[src/rtl/render_pkg.sv]
// render_pkg: shared state encoding and screen/coordinate defaults
// reused by the render_* drawing blocks.
package render_pkg;

  typedef enum logic [1:0] {
    ST_IDLE = 2'd0,
    ST_DRAW = 2'd1,
    ST_DONE = 2'd2
  } rect_state_e;

  localparam int SCREEN_W_DEF = 160;
  localparam int SCREEN_H_DEF = 120;
  localparam int X_W_DEF      = 8;
  localparam int Y_W_DEF      = 7;
  localparam int COLOR_W_DEF  = 3;
  localparam int DIM_W_DEF    = 5;

endpackage

[src/rtl/rect_scan_counter.sv]
// rect_scan_counter: row-major dx/dy walker over a w x h box.
// Exposes the next (dx,dy) so the owner can register the next pixel.
module rect_scan_counter #(
  parameter int DIM_W = 5
) (
  input  logic             clk,
  input  logic             rst_i,
  input  logic             clr_i,
  input  logic             en_i,
  input  logic [DIM_W-1:0] w_i,
  input  logic [DIM_W-1:0] h_i,
  output logic [DIM_W-1:0] nx_o,
  output logic [DIM_W-1:0] ny_o,
  output logic             last_o
);

  localparam logic [DIM_W-1:0] ONE = DIM_W'(1);

  logic [DIM_W-1:0] dx_q;
  logic [DIM_W-1:0] dy_q;
  logic             row_end;

  // next position: wrap dx at end of row, then step dy
  always_comb begin
    row_end = (dx_q == w_i - ONE);
    last_o  = row_end && (dy_q == h_i - ONE);
    if (row_end) begin
      nx_o = '0;
      ny_o = dy_q + ONE;
    end else begin
      nx_o = dx_q + ONE;
      ny_o = dy_q;
    end
  end

  // position register: cleared while not scanning, steps on en
  always_ff @(posedge clk) begin
    if (rst_i || clr_i) begin
      dx_q <= '0;
      dy_q <= '0;
    end else if (en_i) begin
      dx_q <= nx_o;
      dy_q <= ny_o;
    end
  end

endmodule

[src/rtl/render_rect_engine.sv]
// render_rect_engine: rectangle fill/outline plotter for the VGA adapter.
// Optional outline mode is enabled by defining RENDER_RECT_OUTLINE_EN.
module render_rect_engine
  import render_pkg::*;
#(
  parameter int X_W      = X_W_DEF,
  parameter int Y_W      = Y_W_DEF,
  parameter int DIM_W    = DIM_W_DEF,
  parameter int COLOR_W  = COLOR_W_DEF,
  parameter int SCREEN_W = SCREEN_W_DEF,
  parameter int SCREEN_H = SCREEN_H_DEF
) (
  input  logic               clk,
  input  logic               resetn,
  input  logic               start,
  input  logic [X_W-1:0]     x_in,
  input  logic [Y_W-1:0]     y_in,
  input  logic [DIM_W-1:0]   w_in,
  input  logic [DIM_W-1:0]   h_in,
  input  logic [COLOR_W-1:0] color_in,
`ifdef RENDER_RECT_OUTLINE_EN
  input  logic               outline,
`endif
  input  logic               pause,
  output logic               ready,
  output logic               done,
  output logic [X_W-1:0]     r_x,
  output logic [Y_W-1:0]     r_y,
  output logic [COLOR_W-1:0] r_color,
  output logic               writeEn
);

  localparam logic [X_W:0] SCR_W = (X_W+1)'(SCREEN_W);
  localparam logic [Y_W:0] SCR_H = (Y_W+1)'(SCREEN_H);

  rect_state_e        state_q;
  logic [X_W-1:0]     x_q;
  logic [Y_W-1:0]     y_q;
  logic [DIM_W-1:0]   w_q;
  logic [DIM_W-1:0]   h_q;
  logic [X_W-1:0]     r_x_q;
  logic [Y_W-1:0]     r_y_q;
  logic [COLOR_W-1:0] r_c_q;
  logic               we_q;

  logic               idle;
  logic [DIM_W-1:0]   nx;
  logic [DIM_W-1:0]   ny;
  logic               last;
  logic [X_W-1:0]     bx;
  logic [Y_W-1:0]     by;
  logic [DIM_W-1:0]   ox;
  logic [DIM_W-1:0]   oy;
  logic [X_W:0]       sx_d;
  logic [Y_W:0]       sy_d;
  logic               vis_d;
  logic               wr_d;

  assign idle = (state_q == ST_IDLE);

  rect_scan_counter #(
    .DIM_W (DIM_W)
  ) u_scan (
    .clk    (clk),
    .rst_i  (resetn),
    .clr_i  (state_q != ST_DRAW),
    .en_i   ((state_q == ST_DRAW) && !pause && !last),
    .w_i    (w_q),
    .h_i    (h_q),
    .nx_o   (nx),
    .ny_o   (ny),
    .last_o (last)
  );

  // next pixel: pixel 0 comes straight from the command inputs
  always_comb begin
    bx    = idle ? x_in : x_q;
    by    = idle ? y_in : y_q;
    ox    = idle ? '0 : nx;
    oy    = idle ? '0 : ny;
    sx_d  = {1'b0, bx} + (X_W+1)'(ox);
    sy_d  = {1'b0, by} + (Y_W+1)'(oy);
    vis_d = (sx_d < SCR_W) && (sy_d < SCR_H);
  end

`ifdef RENDER_RECT_OUTLINE_EN
  localparam logic [DIM_W-1:0] ONE = DIM_W'(1);

  logic             ol_q;
  logic             ol_c;
  logic [DIM_W-1:0] wc;
  logic [DIM_W-1:0] hc;
  logic             bd_d;

  // outline flag travels with the command
  always_ff @(posedge clk) begin
    if (resetn) begin
      ol_q <= 1'b0;
    end else if (idle && start) begin
      ol_q <= outline;
    end
  end

  // in outline mode only border pixels are plotted
  always_comb begin
    ol_c = idle ? outline : ol_q;
    wc   = idle ? w_in : w_q;
    hc   = idle ? h_in : h_q;
    bd_d = (ox == '0) || (ox == wc - ONE)
        || (oy == '0) || (oy == hc - ONE);
    wr_d = vis_d && (!ol_c || bd_d);
  end
`else
  assign wr_d = vis_d;
`endif

  // control FSM with registered pixel outputs
  always_ff @(posedge clk) begin
    if (resetn) begin
      state_q <= ST_IDLE;
      x_q     <= '0;
      y_q     <= '0;
      w_q     <= '0;
      h_q     <= '0;
      r_x_q   <= '0;
      r_y_q   <= '0;
      r_c_q   <= '0;
      we_q    <= 1'b0;
    end else begin
      unique case (state_q)
        ST_IDLE: begin
          if (start) begin
            x_q <= x_in;
            y_q <= y_in;
            w_q <= w_in;
            h_q <= h_in;
            if ((w_in == '0) || (h_in == '0)) begin
              state_q <= ST_DONE;
            end else begin
              state_q <= ST_DRAW;
              r_x_q   <= sx_d[X_W-1:0];
              r_y_q   <= sy_d[Y_W-1:0];
              r_c_q   <= color_in;
              we_q    <= wr_d;
            end
          end
        end
        ST_DRAW: begin
          if (!pause) begin
            if (last) begin
              state_q <= ST_DONE;
              we_q    <= 1'b0;
            end else begin
              r_x_q <= sx_d[X_W-1:0];
              r_y_q <= sy_d[Y_W-1:0];
              we_q  <= wr_d;
            end
          end
        end
        ST_DONE: state_q <= ST_IDLE;
        default: state_q <= ST_IDLE;
      endcase
    end
  end

  // a stalled sink must never see a strobe for the held pixel
  assign writeEn = we_q && !pause;
  assign ready   = (state_q == ST_IDLE);
  assign done    = (state_q == ST_DONE);
  assign r_x     = r_x_q;
  assign r_y     = r_y_q;
  assign r_color = r_c_q;

endmodule

[config.mk]
export PLATFORM = asap7
export DESIGN_NAME = render_rect_engine
export DESIGN_NICKNAME = d
export VERILOG_FILES = /design/src/rtl/render_pkg.sv /design/src/rtl/rect_scan_counter.sv /design/src/rtl/render_rect_engine.sv
export SDC_FILE = /design/constraint.sdc
export NUM_CORES = 1
export LEC_CHECK = 0
export ABC_AREA = 0
export BUFFER_PORTS_ARGS = -buffer_cell BUFx3_ASAP7_75t_R
export CORE_MARGIN = 0.5
export CORE_UTILIZATION = 53
export CORNER = TC
export DETAILED_ROUTE_END_ITERATION = 16
export PLACE_DENSITY_LB_ADDON = 0.12
export SLEW_MARGIN = 20
export SYNTH_ARGS = -nofsm -noshare
export SYNTH_HDL_FRONTEND = slang
export SYNTH_SLANG_ARGS = --single-unit
[constraint.sdc]
# times in ps, capacitances in fF
create_clock -name clk -period 470 [get_ports clk]
set_input_delay 117.5 -clock clk [delete_from_list [all_inputs] [get_ports clk]]
set_output_delay 117.5 -clock clk [all_outputs]
set_load 0.5 [all_outputs]
==> qor.txt, run 1 <==
Max_slew headroom = 67.1%
Port Buffers = 52
Share of layout cells above drive strength 1 = 43.9%
Startpoint Class = flop
WS Path Type = flop to flop
Inserted Clock Buffers = 5
Initial Util = 54.8%
Tcrit/Tclk final = 99.7%
Die W = 11.0 um
I/O pins = 53
M2 Routed Length = 397 um
Row Count = 36
DP HPWL = 732 um
RSZ-0062 raised after global routing = yes
Root buffer cell = BUFx2
Worst hold slack = 57.6 ps
Worst-Margin Slew = 105 ps
All-Layer GR Usage = 10.0%
Bufs on Longest Clock Path = 2
CTS clk-pin slew, worst paths = 50 ps
Post-synthesis simple-gate area fraction = 25.5%
Max cap viols = 0
Post-Place Setup Slack = 0.0871 ps
Synth warn = 1
Crit. End Element = flop
Cell Count Post-Placement = 545
Largest family of logic cells by synthesized area = simple AND/OR/NAND/NOR gates
Maximum vdd drop = 0.00202 V
Vias in the first global route = 3627
Htree depth = 2
Worst-Skew Late Latency = 62 ps
Congestion Overflow GR = 0
M4 Routed Length = 78 um
Fin cells = 559
Drt drc = 0
N_diodes = 0
Critical path's largest stage delay = 73 ps
Routability Congestion = 0.550
Wire length per cell = 1.74 um
Final hold violation count = 0
Placement Cell Area = 59.6 um^2
Post-synth cell types = 35
PnR worst setup slack = 1.19 ps
Post-synthesis compound-gate area fraction = 24.6%
Post-synthesis adder-cell area fraction = 1.52%
Data arrival time of the worst path = 520 ps
Seq cells post-synth = 56
Die height = 11.0 um
Achievable Freq = 2130 MHz
Sequential share of the synthesized area = 30.9%
Mapped Cells = 425
Layout area overhead = 15.5%
Core Area = 96.6 um^2
First drt pass iteration count = 4
Worst-path maximum fanout = 6
Vias per cell = 6.89
Minimum clock period after layout = 469 ps
Max-slew violations = 0
ANT nets after route = 0
CTS tree = done
Post-route cell area = 61.1 um^2
DR iter-0 viols = 79
Nets = 520
XOR/XNOR Fraction of Synth Area = 10.1%
Sinks on the clock net = 56
PwrDens = 6060 nW/um^2
Avg Cell Area, Syn = 0.124 um^2
Mapped cell area = 52.9 um^2
Largest net degree at the start of global routing = 44
Worst EP required = 521 ps
Slowest-stage cell, CP = DFFHQNx1
Clock skew = 8.45 ps
Post-Route WL = 972 um
Mapped Nets = 459
Lkg Pwr = 54.5 nW
Die area = 121 um^2
Worst min-delay path class = flop to flop
Cell chain of the critical path = XOR2x2, XNOR2x2, OA21x2, NAND2x2, AND4x1, FAx1, INVx1, AND2x2, AO221x1, AO31x2, AO21x1, AND3x1, MAJx2, AO21x2
M3 Wirelength = 479 um
Outcome = finished clean
Vias = 3853
Final setup vio count = 0
First-pass GRT wire length = 1600 um
cells in the final DEF (no fill, tap or decap), types with 3 or more instances in the layout:
cell type	count
BUFx3	76
DFFHQNx1	56
OA211x2	50
INVx1	45
NAND2x1	44
AO21x1	27
NOR2x1	26
XNOR2x2	23
AND3x1	20
OR3x1	15
OA21x2	12
AND2x2	9
XOR2x2	7
AND4x1	7
OR2x2	7
OR4x1	6
OAI21x1	5
BUFx2	5
OAI22x1	4
AND3x2	3
AOI21x1	3
AO221x1	3
AO31x2	3
NAND3x1	3
MAJx2	3
Yosys cell counts:
cell type  instances  share of area (%)
XNOR2x2           23                7.0
FAx1               2               0.77
NOR3x1             2               0.61
OAI21x1            5                1.1
OA22x2             2               0.55
AND4x1             7                1.4
OR4x1              6                1.2
BUFx2             22                3.0
OA222x2            1               0.33
AO31x2             3                1.3
AO21x2             1               0.19
OAI22x1            4                1.1
BUFx6f             2               0.55
XNOR2x1            2               0.66
OA21x2            12                2.3
NAND3x1            3               0.91
OR5x1              1               0.22
AND2x2            11                1.8
AOI21x1            3               0.66
NOR2x1            26                4.3
INVx2              1               0.11
INVx1             46                3.8
DFFHQNx1          56                 31
XOR2x1             1               0.33
XOR2x2             7                2.1
AOI211x1           2               0.66
AO221x1            3               0.83
AND3x1            20                3.3
AO21x1            27                4.5
MAJx2              3               0.74
NAND2x1           46                7.6
OR3x1             15                2.5
OR2x2              7                1.2
OA211x2           50                 11
AND3x2             3               0.58
flip-flops by register name, indices dropped and copies added, names as in the netlist:
register,flops
state_q,2
u_scan.dy_q,5
r_color,3
x_q,8
y_q,7
u_scan.dx_q,5
w_q,5
r_y,7
h_q,5
r_x,8
we_q,1
per-layer routing:
metal  vias up  track usage (%)  part of all wire [%]
M7           -                0                     0
M6           0                0                     0
M5           0             2.16                   1.6
M4          28             2.45                   8.0
M3         195             20.4                    49
M2        2057             23.7                    41
M1        1573                -                     -
cells by family (layout without fill, tap and decap cells):
| family | after synthesis | count (layout) |
|---|---|---|
| AND/OR/NAND/NOR | 147 | 147 |
| AO/OA/AOI/OAI | 113 | 113 |
| buffers and inverters | 71 | 133 |
| flip-flops | 56 | 56 |
| XOR/XNOR | 33 | 33 |
| adder cells (fa/ha/maj) | 5 | 5 |
final cells by class:
class | count | area [um^2]
fill | 546 | 35.5
multi-input combinational | 298 | 33.0
sequential | 56 | 16.3
timing repair buffer | 78 | 6.94
tap | 72 | 2.10
inverter | 47 | 2.08
clock buffer | 7 | 0.598
clock inverter | 1 | 0.0729
per-stage QoR:
stage | power (W) | setup TNS [ps] | utilization, %
floorplan | 0.000279 | 0 | -
global placement | 0.000306 | 0 | 61.8
detailed placement | 0.000307 | 0 | 61.8
CTS | 0.000368 | 0 | 62.5
global route | 0.000383 | -12.2 | 63.3
finish | 0.000370 | 0 | 63.3
power breakdown:
group           total, W  switching (W)  internal (W)
sequential      0.000168     0.00000947      0.000159
clock          0.0000646      0.0000451     0.0000195
combinational   0.000138      0.0000650     0.0000726
total           0.000370       0.000120      0.000251
worst paths after layout:
check	start	to	slack [ps]	depth (start not counted)
setup / recovery	w_q[2]$_SDFFE_PP0P_	we_q$_SDFFE_PP0P_	1	14
setup reg to reg	w_q[2]$_SDFFE_PP0P_	we_q$_SDFFE_PP0P_	1	14
hold / removal	r_x[6]$_SDFFE_PP0P_	r_x[6]$_SDFFE_PP0P_	58	1
hold reg to reg	r_x[6]$_SDFFE_PP0P_	r_x[6]$_SDFFE_PP0P_	58	1
critical path, delay by kind of cell, from the launching register on:
kind | cells | cell delay [ps]
AND/OR/NAND/NOR | 4 | 104
AO/OA/AOI/OAI | 5 | 132
flip-flops | 1 | 73
buffers and inverters | 1 | 19
XOR/XNOR | 2 | 79
adder cells (fa/ha/maj) | 2 | 51
repair_timing:
item                                    CTS  global route
hold buffers                              0             0
gates resized for setup                   0             4
setup buffers                             1             5
pin swaps                                 0            11
endpoints found under the setup margin    1             2
Note: power is estimated with default switching activity, not from simulation.
==> run 2, diff against run 1 <==
PLACE_DENSITY = 0.78   (was default)
PLACE_DENSITY_LB_ADDON = default   (was 0.12)
==> run 2 against run 1 <==
The flow now finishes with violations (setup timing). Non-clock buffer count increased by 1. Combinational power decreased by 3%. Wire length decreased by 0.82%. Hold slack improved by 1.0 ps. Global-route usage increased by 0.17 points. Critical path type unchanged. Critical endpoint unchanged. Via count increased by 0.49%. Clock-buffer cell count decreased by 2.
==> qor.txt, run 2 (synthesis gave the netlist of run 1 again) <==
Outcome = finished, violations left
Failing checks = setup timing
RSZ-0062 raised after global routing = yes
Routability Congestion = 0.551
Crit. End Element = flop
N_diodes = 0
Worst-Skew Late Latency = 61 ps
First drt pass iteration count = 6
Worst-path maximum fanout = 5
Wire length per cell = 1.72 um
Largest net degree at the start of global routing = 44
Core Area = 96.6 um^2
Die W = 11.0 um
CP endpoint = we_q$_SDFFE_PP0P_
Critical R2R Launch = w_q[1]$_SDFFE_PP0P_
Max_slew headroom = 62.6%
FF-to-FF setup slack = -1 ps
Root buffer cell = BUFx2
DR iter-0 viols = 137
Slowest-stage cell, CP = DFFHQNx1
Final hold violation count = 0
Layout area overhead = 15.0%
Total power = 0.000363 W
Worst-Margin Slew = 120 ps
CTS clk-pin slew, worst paths = 53 ps
Final setup vio count = 1
Congestion Overflow GR = 0
Vias per cell = 6.91
Lkg Pwr = 54.4 nW
DP HPWL = 748 um
Startpoint Class = flop
PnR worst setup slack = -1.46 ps
Clock skew = 7.05 ps
Sinks on the clock net = 56
Achievable Freq = 2120 MHz
Port Buffers = 52
M3 Usage GRT = 21.1%
Post-Route WL = 964 um
First-pass GRT wire length = 1650 um
Vias in the first global route = 3784
Maximum vdd drop = 0.00186 V
Die height = 11.0 um
Critical R2R Capture = we_q$_SDFFE_PP0P_
Hold_buf cts = 0
GR Layer Usage M2 = 24.4%
Max-slew violations = 0
Worst EP required = 536 ps
ANT nets after route = 0
Data arrival time of the worst path = 538 ps
M4 usage = 2.09%
Share of layout cells above drive strength 1 = 43.4%
Critical path's largest stage delay = 78 ps
Worst Setup SP = w_q[1]$_SDFFE_PP0P_
Row Count = 36
WS Path Type = flop to flop
Htree depth = 2
I/O pins = 53
Most frequent cells in the layout = BUFx3, DFFHQNx1, OA211x2
PwrDens = 5970 nW/um^2
Setup tns final = -1.46 ps
Vias = 3872
Worst min-delay path class = flop to flop
Cell chain of the critical path = XOR2x1, AND3x2, OAI21x1, OR3x1, XNOR2x2, NOR2x1, FAx1, INVx1, AND4x1, AO21x1, OAI22x1, XNOR2x2, OR3x1, OA211x2, AO21x2
Inserted Clock Buffers = 5
Tcrit/Tclk final = 100%
Minimum clock period after layout = 471 ps
Most Used Layer, Global Route = M2
Most common cell after layout, fill and taps aside = BUFx3
Max cap viols = 0
CTS tree = done
Nets = 521
Die area = 121 um^2
Bufs on Longest Clock Path = 2
Initial Util = 54.8%
Drt drc = 0
Reg2Reg Depth = 15
All-Layer GR Usage = 10.2%
run 2: changes by cell type in the layout (fill, tap and decap cells not counted), sizes merged:
cell,delta
INV,+2
BUF,-1
run 2: critical path: cells and delay by family, from the launching register on:
kind	cells	cell delay (ps)
fa+ha+maj	1	27
xor+xnor	3	107
flops	1	78
buf+inv	1	17
simple gates	5	134
compound gates	5	112
run 2: final cells by class:
cell class / instances / area, um^2
Fill cell: 529 / 35.7
Clock inverter: 3 / 0.219
Clock buffer: 5 / 0.365
Sequential cell: 56 / 16.3
Inverter: 47 / 2.07
Timing Repair Buffer: 79 / 6.97
Tap cell: 72 / 2.10
Multi-Input combinational cell: 298 / 32.8
run 2: how the worst min path moves through the flow:
stage                                   start                  end  slack (ps)  cells past startpoint
after detailed placement  r_x[6]$_SDFFE_PP0P_  r_x[6]$_SDFFE_PP0P_          59                      1
final                     r_x[6]$_SDFFE_PP0P_  r_x[6]$_SDFFE_PP0P_          59                      1
after global placement    r_x[0]$_SDFFE_PP0P_  r_x[0]$_SDFFE_PP0P_          58                      1
after CTS                 r_x[6]$_SDFFE_PP0P_  r_x[6]$_SDFFE_PP0P_          59                      1
after floorplan           r_x[0]$_SDFFE_PP0P_  r_x[0]$_SDFFE_PP0P_          56                      1
after global routing                   resetn  r_x[0]$_SDFFE_PP0P_          61                      2
run 2: where the power goes:
| group | internal (W) | total [W] | switching, W |
|---|---|---|---|
| combinational | 0.0000708 | 0.000134 | 0.0000634 |
| clock | 0.0000138 | 0.0000607 | 0.0000469 |
| sequential | 0.000159 | 0.000168 | 0.00000951 |
run 2: what timing repair did:
item	CTS	global route
endpoints found under the setup margin	1	2
setup buffers	4	3
resized for setup	0	1
pin swaps	5	13
run 2: routing by layer:
| layer | vias to the layer above | routed length, um | part of all wire [%] |
|---|---|---|---|
| M1 | 1576 | - | - |
| M2 | 2075 | 384 | 40 |
| M3 | 192 | 490 | 51 |
| M4 | 29 | 74 | 7.7 |
| M5 | 0 | 14 | 1.5 |
| M6 | 0 | 0 | 0 |
| M7 | - | 0 | 0 |
run 2: through the flow:
| step | utilization [%] | instance area, um^2 | setup WS, ps | instances | hold slack [ps] |
|---|---|---|---|---|---|
| floorplan | - | 53.2 | 2.26 | 425 | 55.8 |
| global route | 63.0 | 60.8 | -13.7 | 560 | 60.6 |
| global placement | 61.7 | 59.6 | 3.29 | 545 | 58.2 |
| finish | 63.0 | 60.8 | -1.46 | 560 | 58.6 |
| detailed placement | 61.7 | 59.6 | -4.73 | 545 | 59.0 |
| CTS | 62.7 | 60.5 | 0.0347 | 557 | 58.6 |
